Note: the PDK is modified. The flow below ran on ASAP7 with modified .lib files, in which the cells' delays, pin capacitances and power were randomly rescaled. The results are therefore not those of the original ASAP7. The other PDK files (.lef, .gds, wire RC) are unchanged.

## src/rtl/com_uart_pkg.sv

```systemverilog
// rtl/com_uart_pkg.sv - shared state encodings, bit-period helper and RX FIFO depth for com_uart
package com_uart_pkg;

  typedef enum logic [1:0] {
    TX_IDLE,
    TX_START,
    TX_DATA,
    TX_STOP
  } tx_state_t;

  typedef enum logic [2:0] {
    RX_IDLE,
    RX_START,
    RX_DATA,
    RX_STOP,
    RX_BREAK
  } rx_state_t;

  localparam int RX_FIFO_DEPTH = 4;

  // Bit period in clocks, rounded to nearest.
  function automatic int calc_div(input int clk_freq, input int baud);
    return (clk_freq + baud / 2) / baud;
  endfunction

endpackage

```

## src/rtl/com_uart_rx_fifo.sv

```systemverilog
// rtl/com_uart_rx_fifo.sv - 4-entry receive byte FIFO, built only under COM_UART_RX_FIFO_EN
module com_uart_rx_fifo
  import com_uart_pkg::*;
(
  input  logic       clk,
  input  logic       rst_n,
  input  logic       push,
  input  logic [7:0] push_data,
  input  logic       pop,
  output logic [7:0] pop_data,
  output logic       empty,
  output logic       full
);

  localparam int PW = $clog2(RX_FIFO_DEPTH);
  localparam logic [PW:0] COUNT_FULL = (PW + 1)'(RX_FIFO_DEPTH);

  logic [7:0]    mem [RX_FIFO_DEPTH];
  logic [PW-1:0] wr_ptr;
  logic [PW-1:0] rd_ptr;
  logic [PW:0]   count;
  logic          do_push;
  logic          do_pop;

  assign empty    = (count == '0);
  assign full     = (count == COUNT_FULL);
  assign do_pop   = pop & ~empty;
  // A full FIFO still takes a push when the same cycle frees a slot.
  assign do_push  = push & (~full | do_pop);
  assign pop_data = mem[rd_ptr];

  always_ff @(posedge clk or negedge rst_n) begin
    if (!rst_n) begin
      for (int i = 0; i < RX_FIFO_DEPTH; i++) mem[i] <= 8'h00;
      wr_ptr <= '0;
      rd_ptr <= '0;
      count  <= '0;
    end else begin
      if (do_push) begin
        mem[wr_ptr] <= push_data;
        wr_ptr      <= wr_ptr + PW'(1);
      end
      if (do_pop) rd_ptr <= rd_ptr + PW'(1);
      case ({do_push, do_pop})
        2'b10:   count <= count + (PW + 1)'(1);
        2'b01:   count <= count - (PW + 1)'(1);
        default: count <= count;
      endcase
    end
  end

endmodule

```

## src/rtl/com_uart.sv

```systemverilog
// rtl/com_uart.sv - 8N1 UART for the memory controller serial path
// COM_UART_RX_FIFO_EN selects a 4-entry receive FIFO instead of a single holding register.
module com_uart
  import com_uart_pkg::*;
#(
  parameter int CLK_FREQ = 50000000,
  parameter int BAUD     = 115200
) (
  input  logic       clk50M,
  input  logic       rst_n,
  input  logic [7:0] com_data_out,
  input  logic       enable_com_write,
  output logic       com_write_ready,
  output logic [7:0] com_data_in,
  output logic       com_read_ready,
  input  logic       int_com_ack,
  output logic       uart_txd,
  input  logic       uart_rxd
);

  localparam int DIV = calc_div(CLK_FREQ, BAUD);
  localparam int CW  = $clog2(DIV);
  localparam logic [CW-1:0] CNT_LAST  = CW'(DIV - 1);
  localparam logic [CW-1:0] HALF_LAST = CW'(DIV / 2 - 1);

  // ---------------- transmitter ----------------
  tx_state_t     tx_state, tx_state_n;
  logic [CW-1:0] tx_cnt, tx_cnt_n;
  logic [2:0]    tx_idx, tx_idx_n;
  logic [7:0]    tx_shift, tx_shift_n;
  logic          txd_q, txd_n;

  always_ff @(posedge clk50M or negedge rst_n) begin
    if (!rst_n) begin
      tx_state <= TX_IDLE;
      tx_cnt   <= '0;
      tx_idx   <= '0;
      tx_shift <= 8'h00;
      txd_q    <= 1'b1;
    end else begin
      tx_state <= tx_state_n;
      tx_cnt   <= tx_cnt_n;
      tx_idx   <= tx_idx_n;
      tx_shift <= tx_shift_n;
      txd_q    <= txd_n;
    end
  end

  always_comb begin
    tx_state_n = tx_state;
    tx_cnt_n   = tx_cnt;
    tx_idx_n   = tx_idx;
    tx_shift_n = tx_shift;
    txd_n      = txd_q;
    case (tx_state)
      TX_IDLE: begin
        if (enable_com_write) begin
          tx_shift_n = com_data_out;
          txd_n      = 1'b0;
          tx_cnt_n   = '0;
          tx_state_n = TX_START;
        end
      end
      TX_START: begin
        if (tx_cnt == CNT_LAST) begin
          tx_cnt_n   = '0;
          tx_idx_n   = 3'd0;
          txd_n      = tx_shift[0];
          tx_state_n = TX_DATA;
        end else begin
          tx_cnt_n = tx_cnt + CW'(1);
        end
      end
      TX_DATA: begin
        if (tx_cnt == CNT_LAST) begin
          tx_cnt_n = '0;
          if (tx_idx == 3'd7) begin
            txd_n      = 1'b1;
            tx_state_n = TX_STOP;
          end else begin
            tx_idx_n = tx_idx + 3'd1;
            txd_n    = tx_shift[tx_idx + 3'd1];
          end
        end else begin
          tx_cnt_n = tx_cnt + CW'(1);
        end
      end
      TX_STOP: begin
        if (tx_cnt == CNT_LAST) begin
          tx_cnt_n   = '0;
          tx_state_n = TX_IDLE;
        end else begin
          tx_cnt_n = tx_cnt + CW'(1);
        end
      end
      default: tx_state_n = TX_IDLE;
    endcase
  end

  assign uart_txd        = txd_q;
  assign com_write_ready = (tx_state == TX_IDLE);

  // ---------------- receiver ----------------
  logic [1:0]    rx_sync;
  logic          rxs;
  rx_state_t     rx_state, rx_state_n;
  logic [CW-1:0] rx_cnt, rx_cnt_n;
  logic [2:0]    rx_bits, rx_bits_n;
  logic [7:0]    rx_shift, rx_shift_n;
  logic          rx_push;
  logic          ack_q, ack_q2;
  logic          ack_rise;

  assign rxs      = rx_sync[1];
  assign ack_rise = ack_q & ~ack_q2;

  always_ff @(posedge clk50M or negedge rst_n) begin
    if (!rst_n) begin
      rx_sync  <= 2'b11;
      rx_state <= RX_IDLE;
      rx_cnt   <= '0;
      rx_bits  <= '0;
      rx_shift <= 8'h00;
      ack_q    <= 1'b0;
      ack_q2   <= 1'b0;
    end else begin
      rx_sync  <= {rx_sync[0], uart_rxd};
      rx_state <= rx_state_n;
      rx_cnt   <= rx_cnt_n;
      rx_bits  <= rx_bits_n;
      rx_shift <= rx_shift_n;
      ack_q    <= int_com_ack;
      ack_q2   <= ack_q;
    end
  end

  // Start bit is re-checked half a bit in, so later samples fall mid-bit.
  always_comb begin
    rx_state_n = rx_state;
    rx_cnt_n   = rx_cnt;
    rx_bits_n  = rx_bits;
    rx_shift_n = rx_shift;
    rx_push    = 1'b0;
    case (rx_state)
      RX_IDLE: begin
        if (!rxs) begin
          rx_cnt_n   = '0;
          rx_state_n = RX_START;
        end
      end
      RX_START: begin
        if (rx_cnt == HALF_LAST) begin
          rx_cnt_n   = '0;
          rx_bits_n  = 3'd0;
          rx_state_n = rxs ? RX_IDLE : RX_DATA;
        end else begin
          rx_cnt_n = rx_cnt + CW'(1);
        end
      end
      RX_DATA: begin
        if (rx_cnt == CNT_LAST) begin
          rx_cnt_n   = '0;
          rx_shift_n = {rxs, rx_shift[7:1]};
          if (rx_bits == 3'd7) rx_state_n = RX_STOP;
          else                 rx_bits_n  = rx_bits + 3'd1;
        end else begin
          rx_cnt_n = rx_cnt + CW'(1);
        end
      end
      RX_STOP: begin
        if (rx_cnt == CNT_LAST) begin
          rx_cnt_n = '0;
          if (rxs) begin
            rx_push    = 1'b1;
            rx_state_n = RX_IDLE;
          end else begin
            rx_state_n = RX_BREAK;
          end
        end else begin
          rx_cnt_n = rx_cnt + CW'(1);
        end
      end
      RX_BREAK: begin
        if (rxs) rx_state_n = RX_IDLE;
      end
      default: rx_state_n = RX_IDLE;
    endcase
  end

  // ---------------- receive storage ----------------
`ifdef COM_UART_RX_FIFO_EN
  logic fifo_empty;
  logic fifo_full;

  com_uart_rx_fifo u_rx_fifo (
    .clk       (clk50M),
    .rst_n     (rst_n),
    .push      (rx_push & (~fifo_full | ack_rise)),
    .push_data (rx_shift),
    .pop       (ack_rise),
    .pop_data  (com_data_in),
    .empty     (fifo_empty),
    .full      (fifo_full)
  );

  assign com_read_ready = ~fifo_empty;
`else
  logic       hold_valid;
  logic [7:0] hold_data;
  logic       hold_pop;

  assign hold_pop = ack_rise & hold_valid;

  always_ff @(posedge clk50M or negedge rst_n) begin
    if (!rst_n) begin
      hold_valid <= 1'b0;
      hold_data  <= 8'h00;
    end else if (rx_push && (!hold_valid || hold_pop)) begin
      hold_valid <= 1'b1;
      hold_data  <= rx_shift;
    end else if (hold_pop) begin
      hold_valid <= 1'b0;
    end
  end

  assign com_read_ready = hold_valid;
  assign com_data_in    = hold_data;
`endif

endmodule

```

## config.mk

```make
export PLATFORM = asap7
export DESIGN_NAME = com_uart
export DESIGN_NICKNAME = d
export VERILOG_FILES = /design/src/rtl/com_uart_pkg.sv /design/src/rtl/com_uart_rx_fifo.sv /design/src/rtl/com_uart.sv
export SDC_FILE = /design/constraint.sdc
export NUM_CORES = 1
export LEC_CHECK = 0
export ABC_CLOCK_PERIOD_IN_PS = 358
export BUFFER_PORTS_ARGS = -buffer_cell BUFx3_ASAP7_75t_R
export CORE_ASPECT_RATIO = 0.7
export CORE_MARGIN = 0.75
export CORE_UTILIZATION = 60
export CORNER = WC
export CTS_BUF_LIST = BUFx8_ASAP7_75t_R BUFx16f_ASAP7_75t_R
export DETAILED_ROUTE_END_ITERATION = 12
export PLACE_DENSITY = 0.81
export RECOVER_POWER = 25
export SLEW_MARGIN = 20
export SYNTH_ARGS = -nofsm -noshare
export SYNTH_HDL_FRONTEND = slang
export SYNTH_SLANG_ARGS = --single-unit
export WC_NLDM_LIB_FILES = /design/modified/asap7sc7p5t_AO_RVT_SS_nldm_211120.lib /design/modified/asap7sc7p5t_INVBUF_RVT_SS_nldm_220122.lib /design/modified/asap7sc7p5t_OA_RVT_SS_nldm_211120.lib /design/modified/asap7sc7p5t_SIMPLE_RVT_SS_nldm_211120.lib /design/modified/asap7sc7p5t_SEQ_RVT_SS_nldm_220123.lib
```

## constraint.sdc

```tcl
# times in ps, capacitances in fF
create_clock -name clk50M -period 358 [get_ports clk50M]
set_clock_uncertainty 15 [all_clocks]
set_input_delay 107.4 -clock clk50M [delete_from_list [all_inputs] [get_ports clk50M]]
set_output_delay 107.4 -clock clk50M [all_outputs]
set_load 2 [all_outputs]
```

## asap7_excerpts/config.mk

```make
# Some lines of asap7/config.mk
# A value set with ?= is a default, which the design's own settings replace.
export DONT_USE_CELLS          = *x1p*_ASAP7* *xp*_ASAP7*
export DONT_USE_CELLS          += SDF* ICG*
export IO_PLACER_H             ?= M4
export IO_PLACER_V             ?= M5
export MIN_ROUTING_LAYER       ?= M2
export MIN_CLK_ROUTING_LAYER   ?= M4
export MAX_ROUTING_LAYER       ?= M7
```

## asap7_excerpts/tech.lef

```lef
# Some lines of asap7/lef/asap7_tech_1x_201209.lef
LAYER M1
  TYPE ROUTING ;
  DIRECTION VERTICAL ;
  PITCH 0.036 ;
  WIDTH 0.018 ;
END M1
LAYER M2
  TYPE ROUTING ;
  DIRECTION HORIZONTAL ;
  WIDTH 0.018 ;
  PITCH 0.045 0.036 ;
END M2
LAYER M3
  TYPE ROUTING ;
  DIRECTION VERTICAL ;
  PITCH 0.036 ;
  WIDTH 0.018 ;
END M3
LAYER M4
  TYPE ROUTING ;
  DIRECTION HORIZONTAL ;
  PITCH 0.048 ;
  WIDTH 0.024 ;
END M4
LAYER M5
  TYPE ROUTING ;
  DIRECTION VERTICAL ;
  PITCH 0.048 ;
  WIDTH 0.024 ;
END M5
LAYER M6
  TYPE ROUTING ;
  DIRECTION HORIZONTAL ;
  PITCH 0.064 ;
  WIDTH 0.032 ;
END M6
LAYER M7
  TYPE ROUTING ;
  DIRECTION VERTICAL ;
  PITCH 0.064 ;
  WIDTH 0.032 ;
  TYPE ROUTING ;
  DIRECTION VERTICAL ;
END M7
# Some lines of asap7/lef/asap7sc7p5t_28_R_1x_220121a.lef
SITE asap7sc7p5t
  CLASS CORE ;
  SIZE 0.054 BY 0.270 ;
END asap7sc7p5t
```

## asap7_excerpts/setRC.tcl

```tcl
# Some lines of asap7/setRC.tcl
# Resistance in kohm and capacitance in fF, per um of wire. Final timing uses extracted values instead.
set_layer_rc -layer M2 -resistance 4.62311E-02 -capacitance 1.84542E-01
set_layer_rc -layer M3 -resistance 3.63251E-02 -capacitance 1.53955E-01
set_layer_rc -layer M4 -resistance 2.03083E-02 -capacitance 1.89434E-01
set_layer_rc -layer M5 -resistance 1.93005E-02 -capacitance 1.71593E-01
set_layer_rc -layer M6 -resistance 1.18619E-02 -capacitance 1.76146E-01
set_layer_rc -layer M7 -resistance 1.25311E-02 -capacitance 1.47030E-01
set_wire_rc -signal -resistance 3.23151E-02 -capacitance 1.73323E-01
set_wire_rc -clock -resistance 5.13971E-02 -capacitance 1.44549E-01
```

## asap7_excerpts/modified/cells.lib

```liberty
/* modified .lib: these are not the original PDK's values */
/* An excerpt, not the whole library; the values are the modified ones that the flow read. Cells:
   for some kinds of gate, the type with the most instances after synthesis of run 1. It also covers
   part of the worst setup path after layout of run 1. Delay tables are given for some arcs of that
   path, cut to the rows and columns near its slews and loads. Further tables are examples, with
   their first few index points only. All files have the units and conditions of the first.
   Everything else is left out. */
/* /design/modified/asap7sc7p5t_AO_RVT_SS_nldm_211120.lib (modified) */
library (asap7sc7p5t_AO_RVT_SS_nldm_211120) {
  delay_model : table_lookup;
  capacitive_load_unit (1,ff);
  leakage_power_unit : "1pW";
  time_unit : "1ps";
  voltage_unit : "1V";
  input_threshold_pct_fall : 50;
  input_threshold_pct_rise : 50;
  nom_voltage : 0.63;
  output_threshold_pct_fall : 50;
  output_threshold_pct_rise : 50;
  slew_lower_threshold_pct_fall : 10;
  slew_lower_threshold_pct_rise : 10;
  slew_upper_threshold_pct_fall : 90;
  slew_upper_threshold_pct_rise : 90;
  lu_table_template (delay_template_7x7_x1) {
    variable_1 : input_net_transition;
    variable_2 : total_output_net_capacitance;
  }
  power_lut_template (power_template_7x7_x1) {
    variable_1 : input_transition_time;
    variable_2 : total_output_net_capacitance;
  }
  cell (AO21x1_ASAP7_75t_R) {
    area : 0.08748;
    leakage_power () {
      value : 3254.96;
    }
    pin (Y) {
      direction : output;
      function : "(A1 * A2) + (B)";
      timing () {
        related_pin : "A1";
        timing_sense : positive_unate;
        timing_type : combinational;
        cell_rise (delay_template_7x7_x1) {
          index_1 ("5, 10");
          index_2 ("0.72, 1.44, 2.88");
          values ( \
            "21.5868, 26.1803, 34.6433", \
            "22.6914, 27.2877, 35.7495" \
          );
        }
      }
      internal_power () {
        related_pin : "B";
        when : "(!A1 * !A2)";
        rise_power (power_template_7x7_x1) {
          index_1 ("5, 10, 20");
          index_2 ("0.72, 1.44, 2.88");
          values ( \
            "0.0941268, 0.0972146, 0.0995744", \
            "0.0914003, 0.0946076, 0.0971904", \
            "0.0863873, 0.0892251, 0.0924384" \
          );
        }
      }
    }
    pin (A1) {
      direction : input;
      capacitance : 0.452765;
      rise_capacitance : 0.452765;
      fall_capacitance : 0.446213;
    }
    pin (A2) {
      direction : input;
      capacitance : 0.464862;
      rise_capacitance : 0.464652;
      fall_capacitance : 0.464862;
    }
    pin (B) {
      direction : input;
      capacitance : 0.465644;
      rise_capacitance : 0.4623;
      fall_capacitance : 0.465644;
    }
  }
}
/* /design/modified/asap7sc7p5t_INVBUF_RVT_SS_nldm_220122.lib (modified) */
library (asap7sc7p5t_INVBUF_RVT_SS_nldm_211120) {
  lu_table_template (delay_template_7x7_x1) {
    variable_1 : input_net_transition;
    variable_2 : total_output_net_capacitance;
  }
  cell (BUFx2_ASAP7_75t_R) {
    area : 0.0729;
    leakage_power () {
      value : 3451.2;
    }
    pin (Y) {
      direction : output;
      function : "A";
    }
    pin (A) {
      direction : input;
      capacitance : 0.471045;
      rise_capacitance : 0.471045;
      fall_capacitance : 0.470929;
    }
  }
  cell (BUFx3_ASAP7_75t_R) {
    area : 0.08748;
    pin (Y) {
      direction : output;
      function : "A";
      timing () {
        related_pin : "A";
        timing_sense : positive_unate;
        timing_type : combinational;
        cell_fall (delay_template_7x7_x1) {
          index_1 ("10, 20");
          index_2 ("1.44, 2.88");
          values ( \
            "20.0883, 22.6621", \
            "22.8657, 25.442" \
          );
        }
      }
    }
    pin (A) {
      direction : input;
      capacitance : 0.546568;
      rise_capacitance : 0.54652;
      fall_capacitance : 0.546568;
    }
  }
  cell (INVx1_ASAP7_75t_R) {
    area : 0.04374;
    leakage_power () {
      value : 1668.89;
    }
    pin (Y) {
      direction : output;
      function : "!A";
      timing () {
        related_pin : "A";
        timing_sense : negative_unate;
        timing_type : combinational;
        cell_fall (delay_template_7x7_x1) {
          index_1 ("40, 80");
          index_2 ("1.44, 2.88, 5.76");
          values ( \
            "14.8261, 20.1122, 28.8997", \
            "20.3206, 27.7375, 38.6467" \
          );
        }
      }
    }
    pin (A) {
      direction : input;
      capacitance : 0.601917;
      rise_capacitance : 0.601917;
      fall_capacitance : 0.601236;
    }
  }
}
/* /design/modified/asap7sc7p5t_OA_RVT_SS_nldm_211120.lib (modified) */
library (asap7sc7p5t_OA_RVT_SS_nldm_211120) {
  lu_table_template (delay_template_7x7_x1) {
    variable_1 : input_net_transition;
    variable_2 : total_output_net_capacitance;
  }
  cell (OAI21x1_ASAP7_75t_R) {
    area : 0.11664;
    leakage_power () {
      value : 2844.72;
    }
    pin (Y) {
      direction : output;
      function : "(!A1 * !A2) + (!B)";
      timing () {
        related_pin : "A1";
        timing_sense : negative_unate;
        timing_type : combinational;
        cell_rise (delay_template_7x7_x1) {
          index_1 ("5, 10");
          index_2 ("0.72, 1.44, 2.88");
          values ( \
            "9.52062, 12.4666, 18.2682", \
            "10.4094, 13.3414, 19.1847" \
          );
        }
      }
    }
    pin (A1) {
      direction : input;
      capacitance : 0.935698;
      rise_capacitance : 0.935698;
      fall_capacitance : 0.926817;
    }
    pin (A2) {
      direction : input;
      capacitance : 0.795674;
      rise_capacitance : 0.795674;
      fall_capacitance : 0.793974;
    }
    pin (B) {
      direction : input;
      capacitance : 1.06248;
      rise_capacitance : 1.06164;
      fall_capacitance : 1.06248;
    }
  }
}
/* /design/modified/asap7sc7p5t_SIMPLE_RVT_SS_nldm_211120.lib (modified) */
library (asap7sc7p5t_SIMPLE_RVT_SS_nldm_211120) {
  lu_table_template (delay_template_7x7_x1) {
    variable_1 : input_net_transition;
    variable_2 : total_output_net_capacitance;
  }
  power_lut_template (power_template_7x7_x1) {
    variable_1 : input_transition_time;
    variable_2 : total_output_net_capacitance;
  }
  cell (AND2x2_ASAP7_75t_R) {
    area : 0.08748;
    leakage_power () {
      value : 4516.92;
    }
    pin (Y) {
      direction : output;
      function : "(A * B)";
      timing () {
        related_pin : "A";
        timing_sense : positive_unate;
        timing_type : combinational;
        cell_rise (delay_template_7x7_x1) {
          index_1 ("5, 10, 20");
          index_2 ("1.44, 2.88, 5.76");
          values ( \
            "18.9822, 22.7883, 29.4921", \
            "19.9387, 23.743, 30.4514", \
            "21.696, 25.4884, 32.1948" \
          );
        }
      }
      internal_power () {
        related_pin : "B";
        rise_power (power_template_7x7_x1) {
          index_1 ("5, 10, 20");
          index_2 ("1.44, 2.88, 5.76");
          values ( \
            "0.220768, 0.230388, 0.238931", \
            "0.218068, 0.22705, 0.235827", \
            "0.212422, 0.220741, 0.229028" \
          );
        }
      }
    }
    pin (A) {
      direction : input;
      capacitance : 0.483296;
      rise_capacitance : 0.483296;
      fall_capacitance : 0.472126;
    }
    pin (B) {
      direction : input;
      capacitance : 0.529619;
      rise_capacitance : 0.529079;
      fall_capacitance : 0.529619;
    }
  }
  cell (NAND2x1_ASAP7_75t_R) {
    area : 0.08748;
    leakage_power () {
      value : 2274.38;
    }
    pin (Y) {
      direction : output;
      function : "(!A) + (!B)";
    }
    pin (A) {
      direction : input;
      capacitance : 1.16537;
      rise_capacitance : 1.16537;
      fall_capacitance : 1.12445;
    }
    pin (B) {
      direction : input;
      capacitance : 1.1648;
      rise_capacitance : 1.16468;
      fall_capacitance : 1.1648;
    }
  }
  cell (NAND2x2_ASAP7_75t_R) {
    area : 0.1458;
    pin (Y) {
      direction : output;
      function : "(!A) + (!B)";
      timing () {
        related_pin : "A";
        timing_sense : negative_unate;
        timing_type : combinational;
        cell_rise (delay_template_7x7_x1) {
          index_1 ("40, 80");
          index_2 ("5.76, 11.52, 23.04");
          values ( \
            "34.4698, 49.7323, 79.9507", \
            "46.0268, 61.8975, 92.4107" \
          );
        }
      }
    }
    pin (A) {
      direction : input;
      capacitance : 2.25694;
      rise_capacitance : 2.25694;
      fall_capacitance : 2.18022;
    }
    pin (B) {
      direction : input;
      capacitance : 2.4078;
      rise_capacitance : 2.4078;
      fall_capacitance : 2.40489;
    }
  }
  cell (NOR2x1_ASAP7_75t_R) {
    area : 0.08748;
    leakage_power () {
      value : 2299.3;
    }
    pin (Y) {
      direction : output;
      function : "(!A * !B)";
      timing () {
        related_pin : "A";
        timing_sense : negative_unate;
        timing_type : combinational;
        cell_rise (delay_template_7x7_x1) {
          index_1 ("5, 10");
          index_2 ("0.72, 1.44");
          values ( \
            "10.7374, 14.318", \
            "11.9941, 15.6013" \
          );
        }
      }
    }
    pin (A) {
      direction : input;
      capacitance : 1.15645;
      rise_capacitance : 1.1231;
      fall_capacitance : 1.15645;
    }
    pin (B) {
      direction : input;
      capacitance : 1.17545;
      rise_capacitance : 1.17545;
      fall_capacitance : 1.17334;
    }
  }
  cell (OR3x1_ASAP7_75t_R) {
    area : 0.08748;
    leakage_power () {
      value : 3232.68;
    }
    pin (Y) {
      direction : output;
      function : "(A) + (B) + (C)";
      timing () {
        related_pin : "A";
        timing_sense : positive_unate;
        timing_type : combinational;
        cell_rise (delay_template_7x7_x1) {
          index_1 ("5, 10, 20");
          index_2 ("0.72, 1.44");
          values ( \
            "10.0104, 12.5464", \
            "10.9179, 13.4664", \
            "12.7277, 15.2627" \
          );
        }
      }
    }
    pin (A) {
      direction : input;
      capacitance : 0.653523;
      rise_capacitance : 0.653523;
      fall_capacitance : 0.652642;
    }
    pin (B) {
      direction : input;
      capacitance : 0.607975;
      rise_capacitance : 0.600128;
      fall_capacitance : 0.607975;
    }
    pin (C) {
      direction : input;
      capacitance : 0.608595;
      rise_capacitance : 0.597963;
      fall_capacitance : 0.608595;
    }
  }
  cell (TIEHIx1_ASAP7_75t_R) {
    area : 0.04374;
    leakage_power () {
      value : 1.63635;
    }
    pin (H) {
      direction : output;
      function : "1";
    }
  }
  cell (XNOR2x2_ASAP7_75t_R) {
    area : 0.16038;
    leakage_power () {
      value : 6756.72;
    }
    pin (Y) {
      direction : output;
      function : "(A * B) + (!A * !B)";
      timing () {
        related_pin : "A";
        timing_sense : positive_unate;
        timing_type : combinational;
        when : "B";
        cell_rise (delay_template_7x7_x1) {
          index_1 ("5, 10");
          index_2 ("1.44, 2.88, 5.76");
          values ( \
            "20.3023, 24.0491, 30.5229", \
            "21.1449, 24.893, 31.3674" \
          );
        }
      }
    }
    pin (A) {
      direction : input;
      capacitance : 1.08263;
      rise_capacitance : 1.08165;
      fall_capacitance : 1.08263;
    }
    pin (B) {
      direction : input;
      capacitance : 1.03055;
      rise_capacitance : 1.03055;
      fall_capacitance : 0.928378;
    }
  }
}
/* /design/modified/asap7sc7p5t_SEQ_RVT_SS_nldm_220123.lib (modified) */
library (asap7sc7p5t_SEQ_RVT_SS_nldm_220123) {
  lu_table_template (delay_template_7x7) {
    variable_1 : input_net_transition;
    variable_2 : total_output_net_capacitance;
  }
  power_lut_template (passive_power_template_7x1) {
    variable_1 : input_transition_time;
  }
  cell (DFFASRHQNx1_ASAP7_75t_R) {
    area : 0.37908;
    leakage_power () {
      value : 9930.89;
    }
    pin (QN) {
      direction : output;
      function : "IQN";
      timing () {
        related_pin : "CLK";
        timing_sense : non_unate;
        timing_type : rising_edge;
        cell_fall (delay_template_7x7) {
          index_1 ("10, 20");
          index_2 ("2.88, 5.76, 11.52");
          values ( \
            "56.0475, 66.9316, 84.2636", \
            "57.9995, 68.8883, 86.2098" \
          );
        }
      }
    }
    pin (CLK) {
      direction : input;
      capacitance : 0.420963;
      rise_capacitance : 0.420963;
      fall_capacitance : 0.420394;
      internal_power () {
        when : "(!D * !RESETN * !SETN * !QN)";
        rise_power (passive_power_template_7x1) {
          index_1 ("5, 10, 20");
          values ( \
            "0.216513, 0.21491, 0.21237" \
          );
        }
      }
    }
    pin (D) {
      direction : input;
      capacitance : 0.511977;
      rise_capacitance : 0.511977;
      fall_capacitance : 0.506042;
    }
    pin (RESETN) {
      direction : input;
      capacitance : 0.682904;
      rise_capacitance : 0.682904;
      fall_capacitance : 0.680034;
    }
    pin (SETN) {
      direction : input;
      capacitance : 0.995618;
      rise_capacitance : 0.995618;
      fall_capacitance : 0.995123;
    }
    ff (IQN,IQNN) {
      clear : "!SETN";
      clocked_on : "CLK";
      next_state : "!D";
      preset : "!RESETN";
    }
  }
}
```

# results with the modified .lib
**Use of the excerpt's cells after synthesis of run 1**

Cells by type:

| library cell | number | total area (um^2) |
|---|---|---|
| DFFASRHQNx1 | 59 | 22.366 |
| INVx1 | 43 | 1.881 |
| AND2x2 | 25 | 2.187 |
| AO21x1 | 24 | 2.100 |
| NOR2x1 | 16 | 1.400 |
| OAI21x1 | 10 | 1.166 |
| BUFx2 | 10 | 0.729 |
| OR3x1 | 9 | 0.787 |
| NAND2x1 | 8 | 0.700 |
| XNOR2x2 | 6 | 0.962 |
| NAND2x2 | 4 | 0.583 |
| BUFx3 | 4 | 0.350 |
| TIEHIx1 | 1 | 0.044 |
| types not in the excerpt (27) | 107 | 12.743 |
| all cells | 326 | 47.997 |

**Worst setup path after layout of run 1, arc by arc**

Extracted parasitics: loads include the wires, and delays are computed at the effective capacitance, not at the whole load.

- Path type: flip-flop to output port
- Clock arrival at the launching flip-flop: 54.4 ps

Arcs:

| library cell | timing arc | edge in and out | input wire delay (ps) | input slew (ps) | load capacitance (fF) | cell delay (ps) |
|---|---|---|---|---|---|---|
| DFFASRHQNx1 | CLK -> QN | rise -> fall | 0.0 | 16.5 | 9.21 | 77.9 |
| NAND2x2 | A -> Y | fall -> rise | 0.7 | 66.8 | 7.23 | 45.9 |
| INVx1 | A -> Y | rise -> fall | 0.6 | 58.7 | 1.65 | 18.3 |
| BUFx3 | A -> Y | fall -> fall | 0.1 | 19.6 | 2.16 | 24.0 |

- Arrival time: 222.1 ps
- Required time: 235.6 ps
- Slack: 13.5 ps

# results with the modified .lib
==> impl_metrics.json, run 1 <==
{
  "numCtsBuffers": 9,
  "netlist.area_leader.share": 0.466,
  "top_layer": "M5",
  "r2r_slack_ps": 50,
  "avgSynthCellArea_sq_um": 0.147,
  "cts_tree": "done",
  "synthesis.area_sq_um": 48.0,
  "final.min_clock_period_ps": 344,
  "hold_path_end": "ack_q2$_DFF_PN0_",
  "synth_warnings": 1,
  "grt_pass1_wl_mm": 1.22,
  "maxCapViolations": 0,
  "finalCritPeriodShare": 0.962,
  "core-area_sq_um": 77.6,
  "die_w_microns": 12.2,
  "via_per_inst": 6.70,
  "synth_top_area_cell": "DFFASRHQNx1",
  "hold_viol_final": 0,
  "drt-pass1-iter-count": 4,
  "power.leakage_nw": 1310,
  "postCtsResizedCells": 0,
  "ioPinCount": 24,
  "nNetsFinal": 411,
  "syn2layout_area_growth_pct": 12.7,
  "ys.flop_type": "DFFASRHQNx1",
  "synthMostInstantiatedCell": "DFFASRHQNx1",
  "track_usage": 0.0870,
  "routed-via-count": 3061,
  "wl_m3_microns": 324,
  "seq_area_frac_synth": 0.466,
  "root_buffer": "BUFx8",
  "io_buffers": 23,
  "wl_m4_microns": 66,
  "clock_latency_ps": 54,
  "die_y_microns": 8.98,
  "fp.dieArea_sq_um": 110,
  "cts_sinks": 59,
  "yosysUniqueCellTypes": 40,
  "routedWlPerCell_microns": 1.57,
  "crit_required_ps": 236,
  "cp-start-kind": "flop",
  "rsz0062_at_grt": "no",
  "dpl.hpwl_microns": 533,
  "crit_arrival_ps": 222,
  "synth_seq_cells": 59,
  "max_freq_mhz": 2900,
  "wl_m2_microns": 307,
  "grt_max_degree": 35,
  "synthTopCellsByArea": "DFFASRHQNx1, AND2x2, AO21x1, AOI21x1, INVx1",
  "hold_path_depth": 1,
  "power_density_nw_per_um2": 5200,
  "worst_pin_slew_ps": 173,
  "hp-class": "flop to flop",
  "start_util": 0.619,
  "crit_fanout": 9,
  "hold_buffers": 0,
  "clk_pin_slew_ps": 16,
  "drive_gt1_frac": 0.280,
  "htreeDepth": 3,
  "hold_start": "ack_q$_DFF_PN0_",
  "r2r_start": "rx_state[0]$_DFFE_PN0P_",
  "irDropWorstVdd_mv": 3.37,
  "routabilityCongestion": 0.562,
  "finish.utilization": 0.698,
  "antenna_left": 0,
  "criticalPathCategory": "flop to output port",
  "status": "finished clean",
  "route.detailed.drc": 0,
  "row_count": 27,
  "slew_headroom": 0.461,
  "maxSlewViolCount": 0,
  "setup_viol": 0,
  "gr-total-overflow": 0,
  "drt-initial-drc-count": 70,
  "reg2reg_depth": 5,
  "endpoint_kind": "output port",
  "async_reset_ff_frac": 1.00,
  "cts_setup_buffers": 0,
  "tns_ps": 0,
  "clockBufferDepth": 2,
  "diodes": 0,
  "wl_microns": 717,
  "grt_pass1_vias": 2738,
  "reg2reg_to": "rx_state[2]$_DFFE_PN0P_",
  "synth_commonest_cells": "DFFASRHQNx1, INVx1, AND2x2",
  "synthCells": 326
}
[flip-flops by register name, summed over array words and instances (netlist names)]
register        count
rx_state            3
uart_txd            1
rx_shift            8
com_data_in         8
com_read_ready      1
tx_state            2
rx_bits             3
tx_shift            8
tx_idx              3
rx_cnt              9
ack_q               1
tx_cnt              9
ack_q2              1
rx_sync             2
[stage by stage]
stage	area [sq um]	hold slack [ps]	std cells	setup slack, ps	power [mW]
2_1_floorplan	50.5	19.2	384	74.0	0.108
5_1_grt	54.1	23.3	457	7.01	0.289
6_report	54.1	21.6	457	13.5	0.282
3_3_place_gp	51.9	20.8	441	59.8	0.114
3_5_place_dp	51.9	21.7	441	54.2	0.114
4_1_cts	54.2	21.6	457	14.2	0.283
[area by class of cell]
class                           count  area [sq um]
Clock buffer                       11          1.92
Clock inverter                      5         0.321
Fill cell                         409          23.4
Inverter                           44          1.94
Multi-Input combinational cell    199          21.1
Sequential cell                    59          22.4
Tap cell                           54          1.57
Tie cell                           59          2.58
Timing Repair Buffer               26          2.29
[cell usage in the layout, fill, tap and decap left out, types with 2 or more instances in the layout]
cell	instances
DFFASRHQNx1	59
TIEHIx1	59
INVx1	44
AND2x2	25
AO21x1	24
BUFx3	22
AOI21x1	17
NOR2x1	16
AND3x1	11
BUFx8	11
OA21x2	10
OAI21x1	10
OR3x1	9
OR4x1	8
OR2x2	8
NAND2x1	8
AND4x1	6
XNOR2x2	6
OR4x2	5
AO221x1	5
OA211x2	5
NAND2x2	4
INVx2	3
NOR3x1	3
BUFx2	3
OR5x1	2
XOR2x2	2
AO32x1	2
AND5x1	2
AOI211x1	2
OAI22x1	2
[where the power goes]
part	total [mW]	leakage [nW]	internal (mW)	switching (mW)
combinational	0.0117	918	0.00352	0.00724
clock	0.169	76.4	0.112	0.0565
sequential	0.101	315	0.100	0.000513
total	0.282	1310	0.216	0.0643
[cell families (layout without fill, tap and decap cells)]
logic type,Yosys count,count (layout),synth area share
buffers and inverters,67,86,0.0933
flip-flops,59,59,0.466
AND/OR/NAND/NOR,109,109,0.220
XOR/XNOR,8,8,0.0267
other,1,59,0.000911
AO/OA/AOI/OAI,82,82,0.193
[worst max path at each step]
| stage | end | startpoint | depth (start not counted) |
|---|---|---|---|
| 2_1_floorplan | rx_state[2]$_DFFE_PN0P_ | rx_cnt[2]$_DFFE_PN0P_ | 8 |
| 3_3_place_gp | rx_cnt[1]$_DFFE_PN0P_ | rx_state[0]$_DFFE_PN0P_ | 5 |
| 3_5_place_dp | rx_state[2]$_DFFE_PN0P_ | rx_state[0]$_DFFE_PN0P_ | 5 |
| 4_1_cts | com_write_ready | tx_state[1]$_DFFE_PN0P_ | 3 |
| 5_1_grt | com_write_ready | tx_state[1]$_DFFE_PN0P_ | 3 |
| 6_report | com_write_ready | tx_state[1]$_DFFE_PN0P_ | 3 |
[layer usage]
metal  global-route usage  up-vias
M1                      -     1187
M2                  0.222     1705
M3                  0.152      147
M4                 0.0274       22
M5                 0.0289        0
M6                      0        0
M7                      0        -
[worst max-delay path: stages, from the launching register on]
cell and delay (ps):
DFFASRHQNx1 78, NAND2x2 46, INVx1 18, BUFx3 24
Power figures use the tool's default switching activity.
==> inputs of run 2 (changes only) <==
CELL_PAD_IN_SITES_DETAIL_PLACEMENT = 0   (was default)
CELL_PAD_IN_SITES_GLOBAL_PLACEMENT = 1   (was default)
CORE_UTILIZATION = 50   (was 60)
PLACE_DENSITY = default   (was 0.81)
PLACE_DENSITY_LB_ADDON = 0.1   (was default)
# results with the modified .lib
==> run 2 against run 1 <==
Hold slack worse by 0.38 ps. Final cell count grew 1.3%. Clock-buffer cell count is 1 higher. Critical path type unchanged. First-iteration DRC count grew 49%. Sequential cell count did not move. Design area rose by 0.65%. Largest cell class unchanged.
==> impl_metrics.json, run 2 (synthesis gave the netlist of run 1 again) <==
{
  "numCtsBuffers": 9,
  "clock_latency_ps": 54,
  "cp-start-kind": "flop",
  "grt_max_degree": 25,
  "power.leakage_nw": 1320,
  "irDropWorstVdd_mv": 1.66,
  "via_per_inst": 6.76,
  "status": "finished clean",
  "track_usage": 0.0778,
  "routabilityCongestion": 0.535,
  "fp.dieArea_sq_um": 128,
  "row_count": 30,
  "grt_pass1_wl_mm": 1.29,
  "diodes": 0,
  "r2r_start": "rx_state[0]$_DFFE_PN0P_",
  "tns_ps": 0,
  "core-area_sq_um": 94.5,
  "rsz0062_at_grt": "no",
  "hold_buffers": 0,
  "root_buffer": "BUFx8",
  "gr-total-overflow": 0,
  "start_util": 0.508,
  "routedWlPerCell_microns": 1.62,
  "clockBufferDepth": 2,
  "worst_pin_slew_ps": 137,
  "top_regs": "rx_cnt x9, tx_cnt x9",
  "drt-pass1-iter-count": 4,
  "grt-busiest-layer": "M2",
  "hold_start": "rx_sync[0]$_DFF_PN1_",
  "final.min_clock_period_ps": 343,
  "power_density_nw_per_um2": 5520,
  "clk_pin_slew_ps": 16,
  "drt-initial-drc-count": 104,
  "crit_start": "tx_state[1]$_DFFE_PN0P_",
  "syn2layout_area_growth_pct": 13.5,
  "cts_setup_buffers": 0,
  "m2_usage": 0.195,
  "grt_pass1_vias": 2753,
  "cts_tree": "done",
  "setup_viol": 0,
  "worstPathCellList": "NAND2x2 > INVx1 > BUFx3",
  "hold_viol_final": 0,
  "grtUsagem4": 0.0317,
  "maxCapViolations": 0,
  "timing.hold.ws_ps": 21.2,
  "max_freq_mhz": 2920,
  "dpl.hpwl_microns": 537,
  "die_w_microns": 13.2,
  "routed-via-count": 3132,
  "critPathBufInv": 2,
  "criticalPathCategory": "flop to output port",
  "endpoint_kind": "output port",
  "cp_top_family": "flip-flops",
  "antenna_left": 0,
  "crit_required_ps": 236,
  "wl_microns": 750,
  "final_cell_mix": "DFFASRHQNx1, TIEHIx1, INVx1, AND2x2, AO21x1",
  "maxSlewViolCount": 0,
  "crit_arrival_ps": 220,
  "crit_fanout": 9,
  "htreeDepth": 3,
  "cts_sinks": 59,
  "power_mw": 0.301,
  "use_m3": 0.135,
  "route.detailed.drc": 0,
  "hp-class": "flop to flop",
  "slew_headroom": 0.572,
  "drive_gt1_frac": 0.280,
  "io_buffers": 23,
  "cp_slowest_cell": "DFFASRHQNx1",
  "ioPinCount": 24,
  "finalCritPeriodShare": 0.957,
  "postCtsResizedCells": 0,
  "die_y_microns": 9.70,
  "max_stage_delay_ps": 78,
  "nNetsFinal": 411
}
==> run 2: cell count changes in the layout (fill, tap and decap cells not counted) <==
cell / delta
BUFx16f: +1
BUFx2: +1
BUFx6f: -1
INVx2: -1
INVx3: +1
INVx4: -1
==> run 2: stage by stage <==
step                setup WS, ps   util  std cells  area (sq um)
floorplan                   74.0      -        384          50.5
global placement            58.3  0.551        447          52.1
detailed placement          53.1  0.551        447          52.1
CTS                         13.6  0.578        463          54.6
global route                4.30  0.576        463          54.5
finish                      15.3  0.576        463          54.5
==> run 2: worst paths after layout <==
kind	end	slack, ps	cells after the start
setup / recovery	com_write_ready	15	3
hold / removal	rx_sync[1]$_DFF_PN1_	21	1
setup reg to reg	rx_state[2]$_DFFE_PN0P_	50	5
hold reg to reg	rx_sync[1]$_DFF_PN1_	21	1
max in group asynchronous	tx_cnt[1]$_DFFE_PN0P_	150	2
min in group asynchronous	rx_cnt[7]$_DFFE_PN0P_	75	1
==> run 2: worst reg2reg max path, stage delays in order (launching register included) <==
cell and delay (ps):
DFFASRHQNx1 84, NAND2x2 30, NOR2x1 29, AO221x1 67, NOR3x1 26, AO33x2 52
==> run 2: cell type report <==
| class | instances | area [sq um] |
|---|---|---|
| inverters | 44 | 1.94 |
| clock buffers | 12 | 2.25 |
| well taps | 60 | 1.75 |
| clock inverters | 4 | 0.248 |
| multi-input cells | 199 | 21.1 |
| fillers | 507 | 40.0 |
| flip-flops and latches | 59 | 22.4 |
| tie cells | 59 | 2.58 |
| repair buffers | 26 | 2.22 |
==> run 2: routing by layer <==
| layer | share of wire | routed length, microns | vias up |
|---|---|---|---|
| M1 | - | - | 1187 |
| M7 | 0 | 0 | - |
| M5 | 0.019 | 14 | 0 |
| M2 | 0.43 | 324 | 1795 |
| M4 | 0.075 | 56 | 21 |
| M6 | 0 | 0 | 0 |
| M3 | 0.47 | 354 | 129 |
==> run 2: where the power goes <==
part           total (mW)  switching [mW]  internal, mW
registers           0.101        0.000541         0.100
clock network       0.188          0.0569         0.132
logic              0.0114         0.00728       0.00325
total               0.301          0.0647         0.235
==> inputs of run 3 (changes only) <==
CELL_PAD_IN_SITES_DETAIL_PLACEMENT = 1   (was 0)
CELL_PAD_IN_SITES_GLOBAL_PLACEMENT = 2   (was 1)
CORE_UTILIZATION = 42   (was 50)
# results with the modified .lib
==> run 3 against run 2 <==
Clock power down 4%. Sequential power about the same. Worst setup slack better by 9.1 ps. Final cell count up 1.5%. Sequential share of layout area down 0.25 points. Register-to-register slack worse by 3 ps. Via count down 0.42%. Maximum frequency up 2.7%. Die area up 16%. Wire length up 12%. Critical path depth unchanged. Critical endpoint unchanged. Largest cell class unchanged. Largest power group unchanged.
==> impl_metrics.json, run 3 (synthesis gave the netlist of run 1 again) <==
{
  "nNetsFinal": 414,
  "reg2reg_to": "rx_cnt[1]$_DFFE_PN0P_",
  "r2r_start": "rx_state[0]$_DFFE_PN0P_",
  "worst_pin_slew_ps": 184,
  "grt_pass1_wl_mm": 1.38,
  "power_density_nw_per_um2": 5340,
  "wl_m3_microns": 370,
  "hold_viol_final": 0,
  "power.leakage_nw": 1330,
  "maxSlewViolCount": 0,
  "hold_path_end": "rx_sync[1]$_DFF_PN1_",
  "status": "finished clean",
  "via_per_inst": 6.64,
  "slew_headroom": 0.424,
  "placed_area_sq_um": 52.2,
  "cts_tree": "done",
  "ioPinCount": 24,
  "hold_path_depth": 1,
  "cts_sinks": 59,
  "maxCapViolations": 0,
  "timing.hold.ws_ps": 20.3,
  "routabilityCongestion": 0.548,
  "p_int_mw": 0.226,
  "routedWlPerCell_microns": 1.79,
  "tns_ps": 0,
  "finalInstanceArea_sq_um": 54.8,
  "hold_start": "rx_sync[0]$_DFF_PN1_",
  "grt_pass1_vias": 2862,
  "wl_m2_microns": 413,
  "gr-total-overflow": 0,
  "antenna_left": 0,
  "fp.dieArea_sq_um": 149,
  "seq_power_share": 0.345,
  "crit_fanout": 9,
  "r2r_slack_ps": 47,
  "reg2reg_depth": 5,
  "switchingPower_mw": 0.0657,
  "htreeDepth": 3,
  "row_count": 32,
  "start_util": 0.436,
  "numCtsBuffers": 9,
  "crit_arrival_ps": 211,
  "drive_gt1_frac": 0.288,
  "route.detailed.drc": 0,
  "swShare": 0.224,
  "nFillCells": 735,
  "drt-initial-drc-count": 78,
  "io_buffers": 23,
  "clockBufferDepth": 2,
  "setup_viol": 0,
  "postCtsResizedCells": 0,
  "top_regs": "rx_cnt x9, tx_cnt x9",
  "irDropWorstVdd_mv": 2.26,
  "dpl.hpwl_microns": 608,
  "clock_latency_ps": 54,
  "die_y_microns": 10.4,
  "final.min_clock_period_ps": 334,
  "crit_required_ps": 236,
  "die_w_microns": 14.3,
  "grt_max_degree": 36,
  "root_buffer": "BUFx8",
  "diodes": 0,
  "syn2layout_area_growth_pct": 14.2,
  "max_freq_mhz": 3000,
  "criticalPathCategory": "flop to output port",
  "finalCritPeriodShare": 0.932,
  "clk_pin_slew_ps": 16,
  "cp-start-kind": "flop",
  "routed-via-count": 3119,
  "p_comb_frac": 0.040,
  "rsz0062_at_grt": "no",
  "endpoint_kind": "output port",
  "drt-pass1-iter-count": 4,
  "core-area_sq_um": 110,
  "clock_power_share": 0.615,
  "final_cell_mix": "DFFASRHQNx1, TIEHIx1, INVx1, AND2x2, BUFx3",
  "hp-class": "flop to flop",
  "track_usage": 0.0721,
  "wl_microns": 841,
  "wl_m4_microns": 44
}
[run 3: cell count changes in the layout (fill, tap and decap cells not counted), sizes merged]
cell and change:
BUF +3
[run 3: per-stage QoR]
| step | power [mW] | util | setup WS (ps) | std cells |
|---|---|---|---|---|
| after floorplan | 0.108 | - | 74.0 | 384 |
| after global placement | 0.115 | 0.474 | 57.0 | 451 |
| after detailed placement | 0.115 | 0.474 | 51.3 | 451 |
| after CTS | 0.295 | 0.496 | 10.2 | 467 |
| after global routing | 0.302 | 0.498 | 11.3 | 470 |
| final | 0.293 | 0.498 | 24.4 | 470 |
[run 3: final cells by class]
| cell class | instances | area (sq um) | share of cell area |
|---|---|---|---|
| Timing Repair Buffer | 29 | 2.55 | 0.0466 |
| Clock inverter | 4 | 0.277 | 0.00506 |
| Clock buffer | 12 | 2.10 | 0.0383 |
| Sequential cell | 59 | 22.4 | 0.408 |
| Tie cell | 59 | 2.58 | 0.0471 |
| Multi-Input combinational cell | 199 | 21.1 | 0.385 |
| Inverter | 44 | 1.94 | 0.0354 |
| Tap cell | 64 | 1.87 | 0.0341 |
[run 3: metal layers]
layer / global-route usage / up-vias / share of wire
M1: - / 1193 / -
M2: 0.188 / 1789 / 0.49
M3: 0.124 / 110 / 0.44
M4: 0.0253 / 25 / 0.052
M5: 0.0178 / 2 / 0.015
M6: 0 / 0 / 0
M7: 0 / - / 0
[run 3: power by group through the flow]
stage                     Sequential (mW)  Combinational, mW  Clock (mW)
after global placement              0.103             0.0119           0
final                               0.101             0.0117       0.180
after floorplan                     0.102            0.00575           0
after CTS                           0.101             0.0119       0.182
after detailed placement            0.103             0.0119           0
after global routing                0.101             0.0129       0.188
[run 3: how the worst max path moves through the flow]
| stage | cells past startpoint | startpoint | slack [ps] | endpoint |
|---|---|---|---|---|
| floorplan | 8 | rx_cnt[2]$_DFFE_PN0P_ | 74 | rx_state[2]$_DFFE_PN0P_ |
| global placement | 5 | rx_state[0]$_DFFE_PN0P_ | 57 | rx_cnt[1]$_DFFE_PN0P_ |
| detailed placement | 5 | rx_state[0]$_DFFE_PN0P_ | 51 | rx_cnt[1]$_DFFE_PN0P_ |
| CTS | 3 | tx_state[1]$_DFFE_PN0P_ | 10 | com_write_ready |
| global route | 3 | tx_state[0]$_DFFE_PN0P_ | 11 | com_write_ready |
| finish | 3 | tx_state[0]$_DFFE_PN0P_ | 24 | com_write_ready |
[run 3: worst max-delay path, stage by stage, from the launching register on]
cell,delay [ps]
DFFASRHQNx1,74
NAND2x2,41
INVx1,18
BUFx3,24
[run 3: what timing repair did]
action / in CTS / in global routing
setup buffers: 0 / 3
hold buffers: 0 / 0
setup endpoints to repair: 0 / 1
